<file path="config.mk">
export PLATFORM = asap7
export DESIGN_NAME = sdram_uart_dump
export DESIGN_NICKNAME = d
export VERILOG_FILES = /design/src/rtl/sdram_uart_dump.sv
export SDC_FILE = /design/constraint.sdc
export NUM_CORES = 1
export LEC_CHECK = 0
export BUFFER_PORTS_ARGS = -buffer_cell BUFx2_ASAP7_75t_R
export CAP_MARGIN = 15
export CORE_ASPECT_RATIO = 1.4
export CORE_MARGIN = 3
export CORE_UTILIZATION = 54
export CORNER = WC
export DETAILED_ROUTE_END_ITERATION = 10
export PLACE_DENSITY = 0.75
export SLEW_MARGIN = 10
export SYNTH_ARGS = -nofsm -noshare
export SYNTH_HDL_FRONTEND = slang
export SYNTH_SLANG_ARGS = --single-unit
export TNS_END_PERCENT = 20
</file>
<file path="constraint.sdc">
# times in ps, capacitances in fF
create_clock -name sys_clk -period 460 [get_ports sys_clk]
set_input_delay 92 -clock sys_clk [delete_from_list [all_inputs] [get_ports sys_clk]]
set_output_delay 92 -clock sys_clk [all_outputs]
set_load 0.5 [all_outputs]
</file>
<file path="src/rtl/sdram_uart_dump.sv">
// sdram_uart_dump: drains WORD_CNT 16-bit words from the SDRAM read FIFO and
// sends each one as two 8N1 UART bytes (low byte first) on uart_txd.
//
// Ports:
//   sys_clk   - single clock for all logic
//   sys_rst   - synchronous reset, active-high
//   start     - one-cycle dump request, ignored while busy
//   rd_en     - FIFO pop strobe, one cycle per word
//   rd_data   - FIFO data, valid the cycle after rd_en
//   busy      - dump in progress
//   done      - one-cycle pulse once the last stop bit has finished
//   uart_txd  - serial output, idles high, driven from a flop
//
// Optional feature macro: DUMP_CHECKSUM_EN
//   When defined, a mod-256 sum of all transmitted data bytes is sent as one
//   extra 8N1 byte after the last word (also when WORD_CNT is 0).
module sdram_uart_dump #(
    parameter int unsigned CLK_FREQ = 50_000_000,
    parameter int unsigned UART_BPS = 115200,
    parameter int unsigned WORD_CNT = 16
) (
    input  logic        sys_clk,
    input  logic        sys_rst,
    input  logic        start,
    output logic        rd_en,
    input  logic [15:0] rd_data,
    output logic        busy,
    output logic        done,
    output logic        uart_txd
);

    localparam int unsigned BPS_CNT = CLK_FREQ / UART_BPS;
    localparam int unsigned BAUD_W  = (BPS_CNT > 1) ? $clog2(BPS_CNT) : 1;
    localparam bit          HAS_WORDS = (WORD_CNT != 0);

    typedef enum logic [2:0] {
        S_IDLE,
        S_FETCH,
        S_LATCH,
        S_TX_LO,
        S_TX_HI,
`ifdef DUMP_CHECKSUM_EN
        S_CSUM,
`endif
        S_FIN
    } state_t;

    state_t              state_q, state_d;
    logic                rd_en_q, rd_en_d;
    logic                busy_q, busy_d;
    logic                done_q, done_d;
    logic                txd_q, txd_d;
    logic [15:0]         hold_q, hold_d;
    logic [15:0]         word_cnt_q, word_cnt_d;
    logic [3:0]          bit_cnt_q, bit_cnt_d;
    logic [BAUD_W-1:0]   baud_cnt_q, baud_cnt_d;
`ifdef DUMP_CHECKSUM_EN
    logic [7:0]          csum_q, csum_d;
`endif

    logic                is_tx_c;
    logic                bit_tick_c;
    logic                byte_end_c;
    logic [7:0]          tx_byte_c;
    logic [9:0]          frame_c;

    // Byte currently on the wire and its 8N1 frame (bit 0 = start bit).
    always_comb begin
        tx_byte_c = hold_q[7:0];
        if (state_q == S_TX_HI) begin
            tx_byte_c = hold_q[15:8];
        end
`ifdef DUMP_CHECKSUM_EN
        if (state_q == S_CSUM) begin
            tx_byte_c = csum_q;
        end
`endif
        frame_c = {1'b1, tx_byte_c, 1'b0};
    end

    assign bit_tick_c = (baud_cnt_q == BAUD_W'(BPS_CNT - 1));

    always_comb begin
        is_tx_c = (state_q == S_TX_LO) || (state_q == S_TX_HI);
`ifdef DUMP_CHECKSUM_EN
        if (state_q == S_CSUM) begin
            is_tx_c = 1'b1;
        end
`endif
    end

    // Next-state and output logic.
    always_comb begin
        state_d    = state_q;
        rd_en_d    = 1'b0;
        busy_d     = busy_q;
        done_d     = 1'b0;
        txd_d      = txd_q;
        hold_d     = hold_q;
        word_cnt_d = word_cnt_q;
        bit_cnt_d  = bit_cnt_q;
        baud_cnt_d = baud_cnt_q;
        byte_end_c = 1'b0;
`ifdef DUMP_CHECKSUM_EN
        csum_d     = csum_q;
`endif

        // Shared bit timer: the line only changes on a bit boundary.
        if (is_tx_c) begin
            if (bit_tick_c) begin
                baud_cnt_d = '0;
                if (bit_cnt_q == 4'd9) begin
                    byte_end_c = 1'b1;
                end else begin
                    bit_cnt_d = bit_cnt_q + 4'd1;
                    txd_d     = frame_c[bit_cnt_q + 4'd1];
                end
            end else begin
                baud_cnt_d = baud_cnt_q + BAUD_W'(1);
            end
        end

        case (state_q)
            S_IDLE: begin
                txd_d = 1'b1;
                if (start) begin
                    busy_d     = 1'b1;
                    word_cnt_d = '0;
`ifdef DUMP_CHECKSUM_EN
                    csum_d     = '0;
`endif
                    if (HAS_WORDS) begin
                        state_d = S_FETCH;
                        rd_en_d = 1'b1;
                    end else begin
`ifdef DUMP_CHECKSUM_EN
                        state_d    = S_CSUM;
                        txd_d      = 1'b0;
                        bit_cnt_d  = '0;
                        baud_cnt_d = '0;
`else
                        state_d = S_FIN;
`endif
                    end
                end
            end
            S_FETCH: begin
                state_d = S_LATCH;
            end
            S_LATCH: begin
                hold_d     = rd_data;
                word_cnt_d = word_cnt_q + 16'd1;
`ifdef DUMP_CHECKSUM_EN
                csum_d     = csum_q + rd_data[7:0] + rd_data[15:8];
`endif
                txd_d      = 1'b0;
                bit_cnt_d  = '0;
                baud_cnt_d = '0;
                state_d    = S_TX_LO;
            end
            S_TX_LO: begin
                if (byte_end_c) begin
                    txd_d     = 1'b0;
                    bit_cnt_d = '0;
                    state_d   = S_TX_HI;
                end
            end
            S_TX_HI: begin
                if (byte_end_c) begin
                    bit_cnt_d = '0;
                    if (word_cnt_q == 16'(WORD_CNT)) begin
`ifdef DUMP_CHECKSUM_EN
                        state_d = S_CSUM;
                        txd_d   = 1'b0;
`else
                        state_d = S_FIN;
                        txd_d   = 1'b1;
`endif
                    end else begin
                        state_d = S_FETCH;
                        rd_en_d = 1'b1;
                        txd_d   = 1'b1;
                    end
                end
            end
`ifdef DUMP_CHECKSUM_EN
            S_CSUM: begin
                if (byte_end_c) begin
                    bit_cnt_d = '0;
                    txd_d     = 1'b1;
                    state_d   = S_FIN;
                end
            end
`endif
            S_FIN: begin
                done_d  = 1'b1;
                busy_d  = 1'b0;
                txd_d   = 1'b1;
                state_d = S_IDLE;
            end
            default: begin
                state_d = S_IDLE;
                busy_d  = 1'b0;
                txd_d   = 1'b1;
            end
        endcase
    end

    // State and output registers; reset aborts any frame immediately.
    always_ff @(posedge sys_clk) begin
        if (sys_rst) begin
            state_q    <= S_IDLE;
            rd_en_q    <= 1'b0;
            busy_q     <= 1'b0;
            done_q     <= 1'b0;
            txd_q      <= 1'b1;
            hold_q     <= '0;
            word_cnt_q <= '0;
            bit_cnt_q  <= '0;
            baud_cnt_q <= '0;
`ifdef DUMP_CHECKSUM_EN
            csum_q     <= '0;
`endif
        end else begin
            state_q    <= state_d;
            rd_en_q    <= rd_en_d;
            busy_q     <= busy_d;
            done_q     <= done_d;
            txd_q      <= txd_d;
            hold_q     <= hold_d;
            word_cnt_q <= word_cnt_d;
            bit_cnt_q  <= bit_cnt_d;
            baud_cnt_q <= baud_cnt_d;
`ifdef DUMP_CHECKSUM_EN
            csum_q     <= csum_d;
`endif
        end
    end

    assign rd_en    = rd_en_q;
    assign busy     = busy_q;
    assign done     = done_q;
    assign uart_txd = txd_q;

endmodule

</file>
-- After elaboration in Yosys (flattened, before gate mapping)
Index checks and enable logic that the tools add are counted.
- bits in registers: 52
- bits of input ports: 19
- output and inout bits: 4
- logic and storage cells: 66
- add/subtract/negate cells: 3
- magnitude comparators: 1
- eq/ne operators: 11
- mux-type cells: 32
- bitwise operators: 1
- reduce and logical (&&, ||, !) cells: 9
- operators with widths (cell ; number):
    one-hot mux 16 bit (2 select lines) ; 1
    adder 16 x 1 -> 16 bit, second input constant ; 1
    equality test 16 x 5 -> 1 bit, second input constant ; 1
    two-way mux 16 bit ; 1
    two-way mux 4 bit ; 4
    one-hot mux 3 bit (5 select lines) ; 1
    two-way mux 1 bit ; 14
    two-way mux 3 bit ; 4
    adder 9 x 1 -> 9 bit, second input constant ; 1
    equality test 9 bit, second input constant ; 1
    two-way mux 9 bit ; 1
    two-way mux 8 bit ; 1
    one-hot mux 4 bit (2 select lines) ; 1
    equality test 3 x 2 -> 1 bit, second input constant ; 2
    equality test 3 bit, second input constant ; 2
    inequality test 2 bit, second input constant ; 3
    less-than comparator 4 x 5 -> 1 bit, second input constant ; 1
    adder 4 x 1 -> 4 bit, second input constant ; 1
    binary-select mux 1 bit (select 4 bit) ; 1
    equality test 4 bit, second input constant ; 1
    one-hot mux 1 bit (2 select lines) ; 2
    one-hot mux 1 bit (4 select lines) ; 1
    AND reduction 2 bit ; 2
    OR reduction 2 bit ; 2
    7 further kinds ; 7

-- Depth between registers and ports, before layout
Gate-level depths: netlist of run 1.
- depth in word-level cells: 9
- gate-level depth with buffers: 8
- mapped depth without buffers: 6

-- Least setup slack after synthesis of run 1
OpenSTA, ideal clock, no wires.
- kind: reg2reg
- from: reg state_q[0]
- to: reg word_cnt_q[15]
- setup time: 27.6 ps
- arrival: 420.1 ps
- required time: 432.4 ps
- path slack: 12.3 ps
- stages on the path, launching flop included: 7
- buffers on the path: 0
- period minus slack after synthesis: 447.7 ps
- path through: DFFHQNx1 > NAND2x2 > AO211x2 > OR5x1 > OR4x1 > XOR2x2 > AND2x4
- longest elaborated chain between the ends: 3
- elaborated cells on any way between the ends: 6
- classes of those cells: eq/ne: 2; mux: 1; reduce/logical: 3
- RTL lines (what ; RTL line ; RTL):
    start, declared ; 48 ; state_t state_q, state_d;
    start signal, assigned ; 225 ; state_q <= state_d;
    equality test 3 x 2 -> 1 bit / logical NOT 3 bit (equally long branches) ; 123 ; case (state_q)
    nonzero test 2 bit (no source line) / inequality test 2 bit (equally long branches) ; n/a ;
    AND reduction 2 bit (no source line) ; n/a ;
    end signal, assigned ; 231 ; word_cnt_q <= word_cnt_d;
    end, declared ; 54 ; logic [15:0] word_cnt_q, word_cnt_d;
Several ways; a longest one is shown, not always the timed one.
A chain may end at the register's enable or synchronous reset.

-- Final worst setup path of run 1
- from: reg state_q[1]
- to: reg word_cnt_q[15]
The elaborated chain is that of the path after synthesis.

==> results.md, run 1 <==
- Status: complete, no violations
- Largest net degree at the start of global routing: 33
- Top cells by area, synth: DFFHQNx1, NAND2x1, OA211x2, BUFx2, AND3x1
- Worst-case reg-to-reg path depth: 6
- FP Rows: 36
- Synth warnings: 1
- Die Area: 215 um2
- Peak supply drop: 1.82 mV
- Setup crit end kind: flip-flop
- Pleak: 573 nW
- ANT nets after route: 0
- Critical Path Start: state_q[1]
- Num CTS Buffers: 5
- Share of the synthesized area in the top cell type: 37.9%
- Final setup fails: 0
- Placed Cells: 391
- Vias: 2527
- Top-Level Pins: 23
- Seq cells post-synth: 52
- R2r endpoint: word_cnt_q[15]
- DP Area: 42.9 um2
- Worst Skew: 10.0 ps
- Synth unique cells: 37
- Period utilization: 99.1%
- 1st-iter DRT viols: 88
- Tmin final: 456 ps
- CTS tree: done
- CP max-delay cell: DFFHQNx1
- Max Root-Sink Buffers: 2
- Startpoint Class: flip-flop
- Leading cell types by count after synthesis: DFFHQNx1, NAND2x1, BUFx2
- DR vias/cell: 6.29
- Multi-input logic area: 21.7 um2
- Avg Inst Size Synth: 0.130 um2
- Hold buffers post-CTS: 0
- Post-Syn Area: 40.0 um2
- H-tree levels: 2
- Worst Hold End: state_q[1]
- WS Path Type: flip-flop to flip-flop
- Relative slew slack: 54.7%
- Nets: 348
- Reg clk slew, reported paths: 71 ps
- GRT Util Overall: 3.88%
- Final Util: 62.9%
- Critical-path cell list: BUFx3 -> AO211x2 -> OR5x1 -> OR4x1 -> XOR2x2 -> AND2x4
- Pwr Density: 6760 nW/um2
- WL per Instance: 1.69 um
- Reg area: 15.2 um2
- Syn_nets: 327
- Worst-Margin Slew: 145 ps
- Syn Inst Count: 308
- Initial Util: 56.9%
- Register area share after synthesis: 37.9%
- First-pass GRT wire length: 1120 um
- Max-slew violations: 0
- Antenna cells: 0
- Clk Latency, worst-skew pair: 89 ps
- Largest stage delay, worst path: 120 ps
- Die W: 13.3 um
- Dpl ws: 8.76 ps
- FILL cells: 393
- R2R setup slack: 4 ps
- Max Fclk: 2.19 GHz
- DP HPWL: 533 um
- RSZ-0062 raised after global routing: true
- Reg-to-reg startpoint: state_q[1]
- Maximum capacitance violations: 0
- Post-synth top flop: DFFHQNx1
- Vias in the first global route: 2488
- Worst Setup Slack, final: 4.19 ps
- Die Ht: 16.2 um
- Root buf cell: BUFx2
- Worst min-delay path class: primary input to flip-flop
- Area delta synth->final: 10.6%
- DRC Markers: 0
- Area leader, netlist: DFFHQNx1
- RePlAce Congestion: 0.536
- Total Wirelength: 680 um
- WP data required: 529 ps
- Worst hold path depth: 2
- Count leader, synth: DFFHQNx1
- I/O Buffers: 22
- Asr flop ratio synth: 0%
- Drt first pass iters: 4
- Worst EP arrival: 525 ps
- Share of cells above drive strength 1: 39.1%
- Core footprint: 70.3 um2
- Final Cell Area: 44.3 um2
- Final hold vios: 0
- Clock tree sinks: 52
- HP Start: sys_rst
- Grt total ovfl: 0
- Filler-free cell count of the finished design: 402
- Crit-path max FO: 5
==> registers in the layout (all words and copies together) (netlist names) <==
register / flops
bit_cnt_q: 4
hold_q: 16
word_cnt_q: 16
done: 1
busy: 1
baud_cnt_q: 9
state_q: 3
rd_en: 1
uart_txd: 1
==> per-layer routing <==
metal  wire, um  up-vias  GRT usage, %
M1            -     1087             -
M2          236     1352          6.80
M3          350       74          8.15
M4           67       14          2.50
M5           25        0          1.44
M6            0        0             0
M7            0        -             0
==> metrics by stage <==
stage | power, mW | TNS, ps | hold WS, ps
floorplan | 0.232 | 0 | 97.2
global route | 0.310 | -7.03 | 15.4
finish | 0.299 | 0 | 25.5
global placement | 0.237 | 0 | 103
detailed placement | 0.237 | 0 | 104
CTS | 0.298 | 0 | 23.7
==> critical path: cells and delay by family, from the launching register on <==
| kind | cells | cell delay [ps] |
|---|---|---|
| xor+xnor | 1 | 54 |
| compound gates | 1 | 37 |
| flops | 1 | 120 |
| simple gates | 3 | 179 |
| buf+inv | 1 | 44 |
==> layout by cell type, fill, tap and decap left out, types with 2 or more instances in the layout <==
| master | n |
|---|---|
| OA21x2 | 7 |
| AND5x1 | 3 |
| AND4x1 | 5 |
| NOR2x1 | 8 |
| AO211x2 | 2 |
| BUFx2 | 47 |
| OR4x1 | 6 |
| AO22x1 | 2 |
| AND2x2 | 16 |
| BUFx3 | 5 |
| OA211x2 | 19 |
| DFFHQNx1 | 52 |
| XOR2x2 | 9 |
| AOI21x1 | 6 |
| OR3x1 | 22 |
| NAND2x1 | 35 |
| OR2x2 | 11 |
| AO21x1 | 7 |
| XNOR2x1 | 2 |
| NAND2x2 | 2 |
| INVx1 | 16 |
| AND3x1 | 22 |
| OAI21x1 | 9 |
==> worst max path at each step <==
stage	end	slack (ps)
after floorplan	word_cnt_q[15]	12
after CTS	baud_cnt_q[8]	2
after global routing	baud_cnt_q[8]	-3
after detailed placement	baud_cnt_q[8]	9
after global placement	baud_cnt_q[8]	13
final	word_cnt_q[15]	4
==> power breakdown <==
group          total [mW]  switching (mW)  internal (mW)
registers           0.142          0.0116          0.130
clock network      0.0631          0.0326         0.0305
logic              0.0945          0.0444         0.0496
total               0.299          0.0885          0.210
==> repair_timing <==
item | CTS | global route
setup buffers | 0 | 3
endpoints found under the setup margin | 1 | 2
pin swaps | 0 | 5
gates resized for setup | 1 | 3
==> cell families after synthesis <==
| group | share of synthesized area, % |
|---|---|
| AOI/OAI and AO/OA | 17.7 |
| xor gates and xnor gates | 4.88 |
| buffers and inverters | 8.13 |
| DFF | 37.9 |
| and+or+nand+nor | 31.3 |
==> final cells by class <==
cell class | count | area share [%]
timing repair buffer | 47 | 8.07
multi-input combinational | 206 | 49.0
inverter | 17 | 1.71
clock buffer | 8 | 2.24
sequential | 52 | 34.3
tap | 72 | 4.74
Note: power is estimated with default switching activity, not from simulation.
==> inputs of run 2 (changes only) <==
CAP_MARGIN = 20   (was 15)
CORE_ASPECT_RATIO = not set   (was 1.4)
==> run 2 against run 1 <==
Effect of this change: sequential power about the same; cell count is 3.5% lower; clock skew rose by 1.1 ps; die area down 0.68%; sequential cell count did not move; worst setup slack improved by 4.6 ps; utilization hardly changed; non-clock buffer count fell by 2; register-to-register slack better by 5 ps; sequential share of layout area is 0.59 points higher.
==> results.md, run 2 (synthesis results as in run 1) <==
- ANT nets after route: 0
- Total Wirelength: 690 um
- Worst min-delay path class: primary input to flip-flop
- Peak supply drop: 2.42 mV
- Final hold vios: 0
- RePlAce Congestion: 0.536
- Worst EP arrival: 532 ps
- CTS tree: done
- Worst Skew: 11.1 ps
- Status: complete, no violations
- Antenna cells: 0
- Num CTS Buffers: 5
- DP HPWL: 534 um
- Final setup fails: 0
- Drt first pass iters: 4
- Reg-to-reg startpoint: state_q[2]
- Top Registers: hold_q (16), word_cnt_q (16), baud_cnt_q (9)
- Pwr Density: 6610 nW/um2
- First-pass GRT wire length: 1140 um
- Clock tree sinks: 52
- GRT M4 Usage: 2.26%
- I/O Buffers: 22
- Nets: 346
- Period utilization: 98.1%
- Maximum capacitance violations: 0
- H-tree levels: 2
- Setup crit end kind: flip-flop
- Grt total ovfl: 0
- Die Area: 213 um2
- Max Fclk: 2.22 GHz
- Critical Path Start: state_q[2]
- Initial Util: 57.9%
- Vias: 2629
- Final Cell Area: 43.5 um2
- FP Rows: 30
- Clk Latency, worst-skew pair: 91 ps
- Setup TNS Final: 0 ps
- Worst-Margin Slew: 148 ps
- Root buf cell: BUFx2
- WP data required: 540 ps
- Die Ht: 14.6 um
- Tmin final: 451 ps
- Commonest non-fill, non-tap cell in the layout: DFFHQNx1
- Area delta synth->final: 8.78%
- WS Path Type: flip-flop to flip-flop
- Highest-count cells in the layout ignoring fill and taps: DFFHQNx1, BUFx2, NAND2x1
- Crit-path max FO: 5
- 1st-iter DRT viols: 81
- Max Root-Sink Buffers: 2
- Relative slew slack: 53.7%
- Vias in the first global route: 2467
- M2 Usage GRT: 8.67%
- DP Area: 42.4 um2
- DRC Markers: 0
- WL per Instance: 1.78 um
- Core footprint: 69.1 um2
- Reg clk slew, reported paths: 83 ps
- Pleak: 563 nW
- HP Start: sys_rst
- Die W: 14.6 um
- FILL cells: 383
- Share of cells above drive strength 1: 38.7%
- GRT Util Overall: 3.98%
- M3 GRT Util: 7.35%
- Top-Level Pins: 23
- Min Hold Slack: 23.7 ps
- Max-slew violations: 0
- GR peak layer: M2
- Startpoint Class: flip-flop
- DR vias/cell: 6.78
- Largest net degree at the start of global routing: 34
- RSZ-0062 raised after global routing: false
-- run 2: changes by cell type in the layout (fill, tap and decap cells not counted), sizes merged --
cell	delta
BUF	-5
INV	+3
-- run 2: stage by stage --
stage	std cells	utilization (%)	power, mW	worst slack [ps]
floorplan	308	-	0.232	12.3
global route	388	63.0	0.297	1.55
detailed placement	377	61.3	0.238	7.12
CTS	386	62.5	0.287	3.69
finish	388	63.0	0.287	8.75
global placement	377	61.3	0.237	13.2
-- run 2: worst paths after layout --
path / to / slack (ps) / cells past startpoint
max: word_cnt_q[15] / 9 / 7
min: word_cnt_q[0] / 24 / 2
max reg2reg: word_cnt_q[15] / 9 / 7
min reg2reg: word_cnt_q[11] / 101 / 2
-- run 2: routing by layer --
metal,vias to the layer above,wire length (um)
M2,1431,280
M3,95,324
M4,20,69
M5,0,16
M6,0,0
M1,1083,-
M7,-,0
-- run 2: timing repair --
item | CTS | global route
pin swaps | 0 | 2
gates cloned | 0 | 0
gates resized for setup | 0 | 1
setup buffers | 1 | 2
setup endpoints to repair | 2 | 3
hold buffers | 0 | 0
-- run 2: worst max-delay path, cell delays in order, from the launching register on --
cell	delay (ps)
DFFHQNx1	118
BUFx6f	39
NAND2x2	13
AO211x2	44
OR5x1	79
OR4x1	65
XOR2x2	56
AND2x4	26
-- run 2: layout make-up --
| class | instances | area [um2] | share of cell area [%] |
|---|---|---|---|
| flip-flops and latches | 52 | 15.2 | 34.8 |
| repair buffers | 45 | 3.47 | 7.97 |
| clock buffers | 5 | 0.365 | 0.838 |
| multi-input cells | 206 | 21.7 | 49.8 |
| well taps | 60 | 1.75 | 4.02 |
| clock inverters | 3 | 0.335 | 0.771 |
| inverters | 17 | 0.758 | 1.74 |
-- run 2: where the power goes --
part,internal (mW),total [mW],switching (mW)
clock,0.0131,0.0504,0.0373
combinational,0.0496,0.0960,0.0459
sequential,0.130,0.141,0.0107
total,0.193,0.287,0.0939
==> inputs of run 3 (changes only) <==
GPL_ROUTABILITY_DRIVEN = 0   (was not set)
SETUP_SLACK_MARGIN = 20.0   (was not set)
==> run 3 against run 2 <==
Effect of this change: sequential share of layout area shrank 0.57 points; clock-buffer cell count grew 3; register-to-register slack is essentially flat; via count down 0.19%; clock power increased by 15%; clock skew shrank 0.49 ps; sequential power about the same; cell count increased by 1.8%; utilization rose by 1.1 points; fmax decreased by 0.19%.
==> results.md, run 3 (synthesis results as in run 1) <==
- Grt total ovfl: 0
- Tmin final: 452 ps
- Nets: 353
- ANT nets after route: 0
- Core footprint: 69.1 um2
- Max Fclk: 2.21 GHz
- FILL cells: 360
- Worst Skew: 10.6 ps
- Pwr Density: 6700 nW/um2
- CP max-delay cell: DFFHQNx1
- Critical Path Start: state_q[0]
- Period utilization: 98.3%
- Maximum capacitance violations: 0
- Reg clk slew, reported paths: 73 ps
- Top-Level Pins: 23
- WL per Instance: 1.69 um
- Clk Latency, worst-skew pair: 86 ps
- Worst min-delay path class: primary input to flip-flop
- Share of cells above drive strength 1: 40.3%
- Highest-count cells in the layout ignoring fill and taps: DFFHQNx1, BUFx2, NAND2x1
- Reg-to-reg startpoint: state_q[0]
- DR vias/cell: 6.64
- Max-slew violations: 0
- Buffers plus inverters on the worst setup path: 1
- Largest stage delay, worst path: 107 ps
- Peak supply drop: 2.28 mV
- Relative slew slack: 51.7%
- FP Rows: 30
- Wire length on M2: 286 um
- Reg area: 15.2 um2
- WP data required: 526 ps
- Clock tree sinks: 52
- Vias: 2624
- Num CTS Buffers: 5
- WS Path Type: flip-flop to flip-flop
- Final hold vios: 0
- Multi-input logic area: 21.7 um2
- Die Area: 213 um2
- RSZ-0062 raised after global routing: true
- Antenna cells: 0
- DP HPWL: 514 um
- Startpoint Class: flip-flop
- Total Wirelength: 667 um
- HP Start: sys_rst
- H-tree levels: 2
- Area delta synth->final: 10.6%
- Critical-path cell list: BUFx3 -> NAND2x2 -> AO211x2 -> OR5x1 -> OR4x1 -> XOR2x2 -> AND2x4
- First-pass GRT wire length: 1110 um
- Pleak: 578 nW
- Largest net degree at the start of global routing: 33
- Die Ht: 14.6 um
- I/O Buffers: 22
- Setup TNS Final: 0 ps
- Final setup fails: 0
- Drt first pass iters: 4
- Routed M4 length: 81 um
- Die W: 14.6 um
- 1st-iter DRT viols: 61
- DRC Markers: 0
- CTS tree: done
- Worst Setup Slack, final: 7.89 ps
- Hold buffers post-CTS: 0
- Root buf cell: BUFx2
- GRT Util Overall: 3.86%
- Setup crit end kind: flip-flop
- Dpl ws: 5.78 ps
- Crit-path max FO: 4
- Vias in the first global route: 2424
- Worst-Margin Slew: 155 ps
- M3 routed WL: 282 um
- Worst EP arrival: 518 ps
- Status: complete, no violations
- Initial Util: 57.9%
- Max Root-Sink Buffers: 2
- Top Registers: hold_q (16), word_cnt_q (16), baud_cnt_q (9)
- Top cell family by delay on the critical path: simple AND/OR/NAND/NOR gates
[run 3: cell count changes in the layout (fill, tap and decap cells not counted), sizes merged]
cell  delta
BUF     +10
INV      -3
[run 3: worst reg2reg max path, delay by kind of cell, from the launching register on]
family	cells	stage delay, ps
DFF	1	107
AOI/OAI and AO/OA	1	39
and+or+nand+nor	4	192
buffers and inverters	1	40
xor gates and xnor gates	1	54
[run 3: worst paths after layout]
kind              cells past startpoint              to  slack, ps
setup / recovery                      7  word_cnt_q[15]          8
hold / removal                        2   word_cnt_q[0]         29
setup reg to reg                      7  word_cnt_q[15]          8
hold reg to reg                       1           rd_en         97
[run 3: area by class of cell]
| class | instances | share of cell area [%] |
|---|---|---|
| Sequential cell | 52 | 34.3 |
| Inverter | 17 | 1.71 |
| Tap cell | 60 | 3.95 |
| Timing Repair Buffer | 52 | 8.93 |
| Multi-Input combinational cell | 206 | 49.1 |
| Clock buffer | 8 | 2.01 |
[run 3: power breakdown]
group	internal, mW	leakage (nW)	switching [mW]	total [mW]
registers	0.130	135	0.0106	0.141
logic	0.0509	428	0.0463	0.0976
clock network	0.0262	15.1	0.0319	0.0581
[run 3: what timing repair did]
action | CTS | global route
endpoints found under the setup margin | 8 | 9
gates resized for setup | 0 | 2
pin swaps | 0 | 4
setup buffers | 5 | 3
gates cloned | 0 | 0
[run 3: layer usage]
layer / share of wire [%] / track usage [%] / vias up
M3: 42 / 6.64 / 130
M6: 0 / 0 / 0
M4: 12 / 2.19 / 14
M5: 2.5 / 0.884 / 0
M2: 43 / 9.17 / 1384
M7: 0 / 0 / -
M1: - / - / 1096
[run 3: stage by stage]
step | power [mW] | util [%] | hold WS [ps] | std cells | area (um2)
finish | 0.297 | 64.0 | 28.8 | 395 | 44.3
global route | 0.307 | 64.0 | 23.9 | 395 | 44.3
CTS | 0.296 | 63.5 | 28.2 | 392 | 43.9
detailed placement | 0.238 | 61.5 | 103 | 379 | 42.5
global placement | 0.237 | 61.5 | 101 | 379 | 42.5
floorplan | 0.232 | - | 97.2 | 308 | 40.0
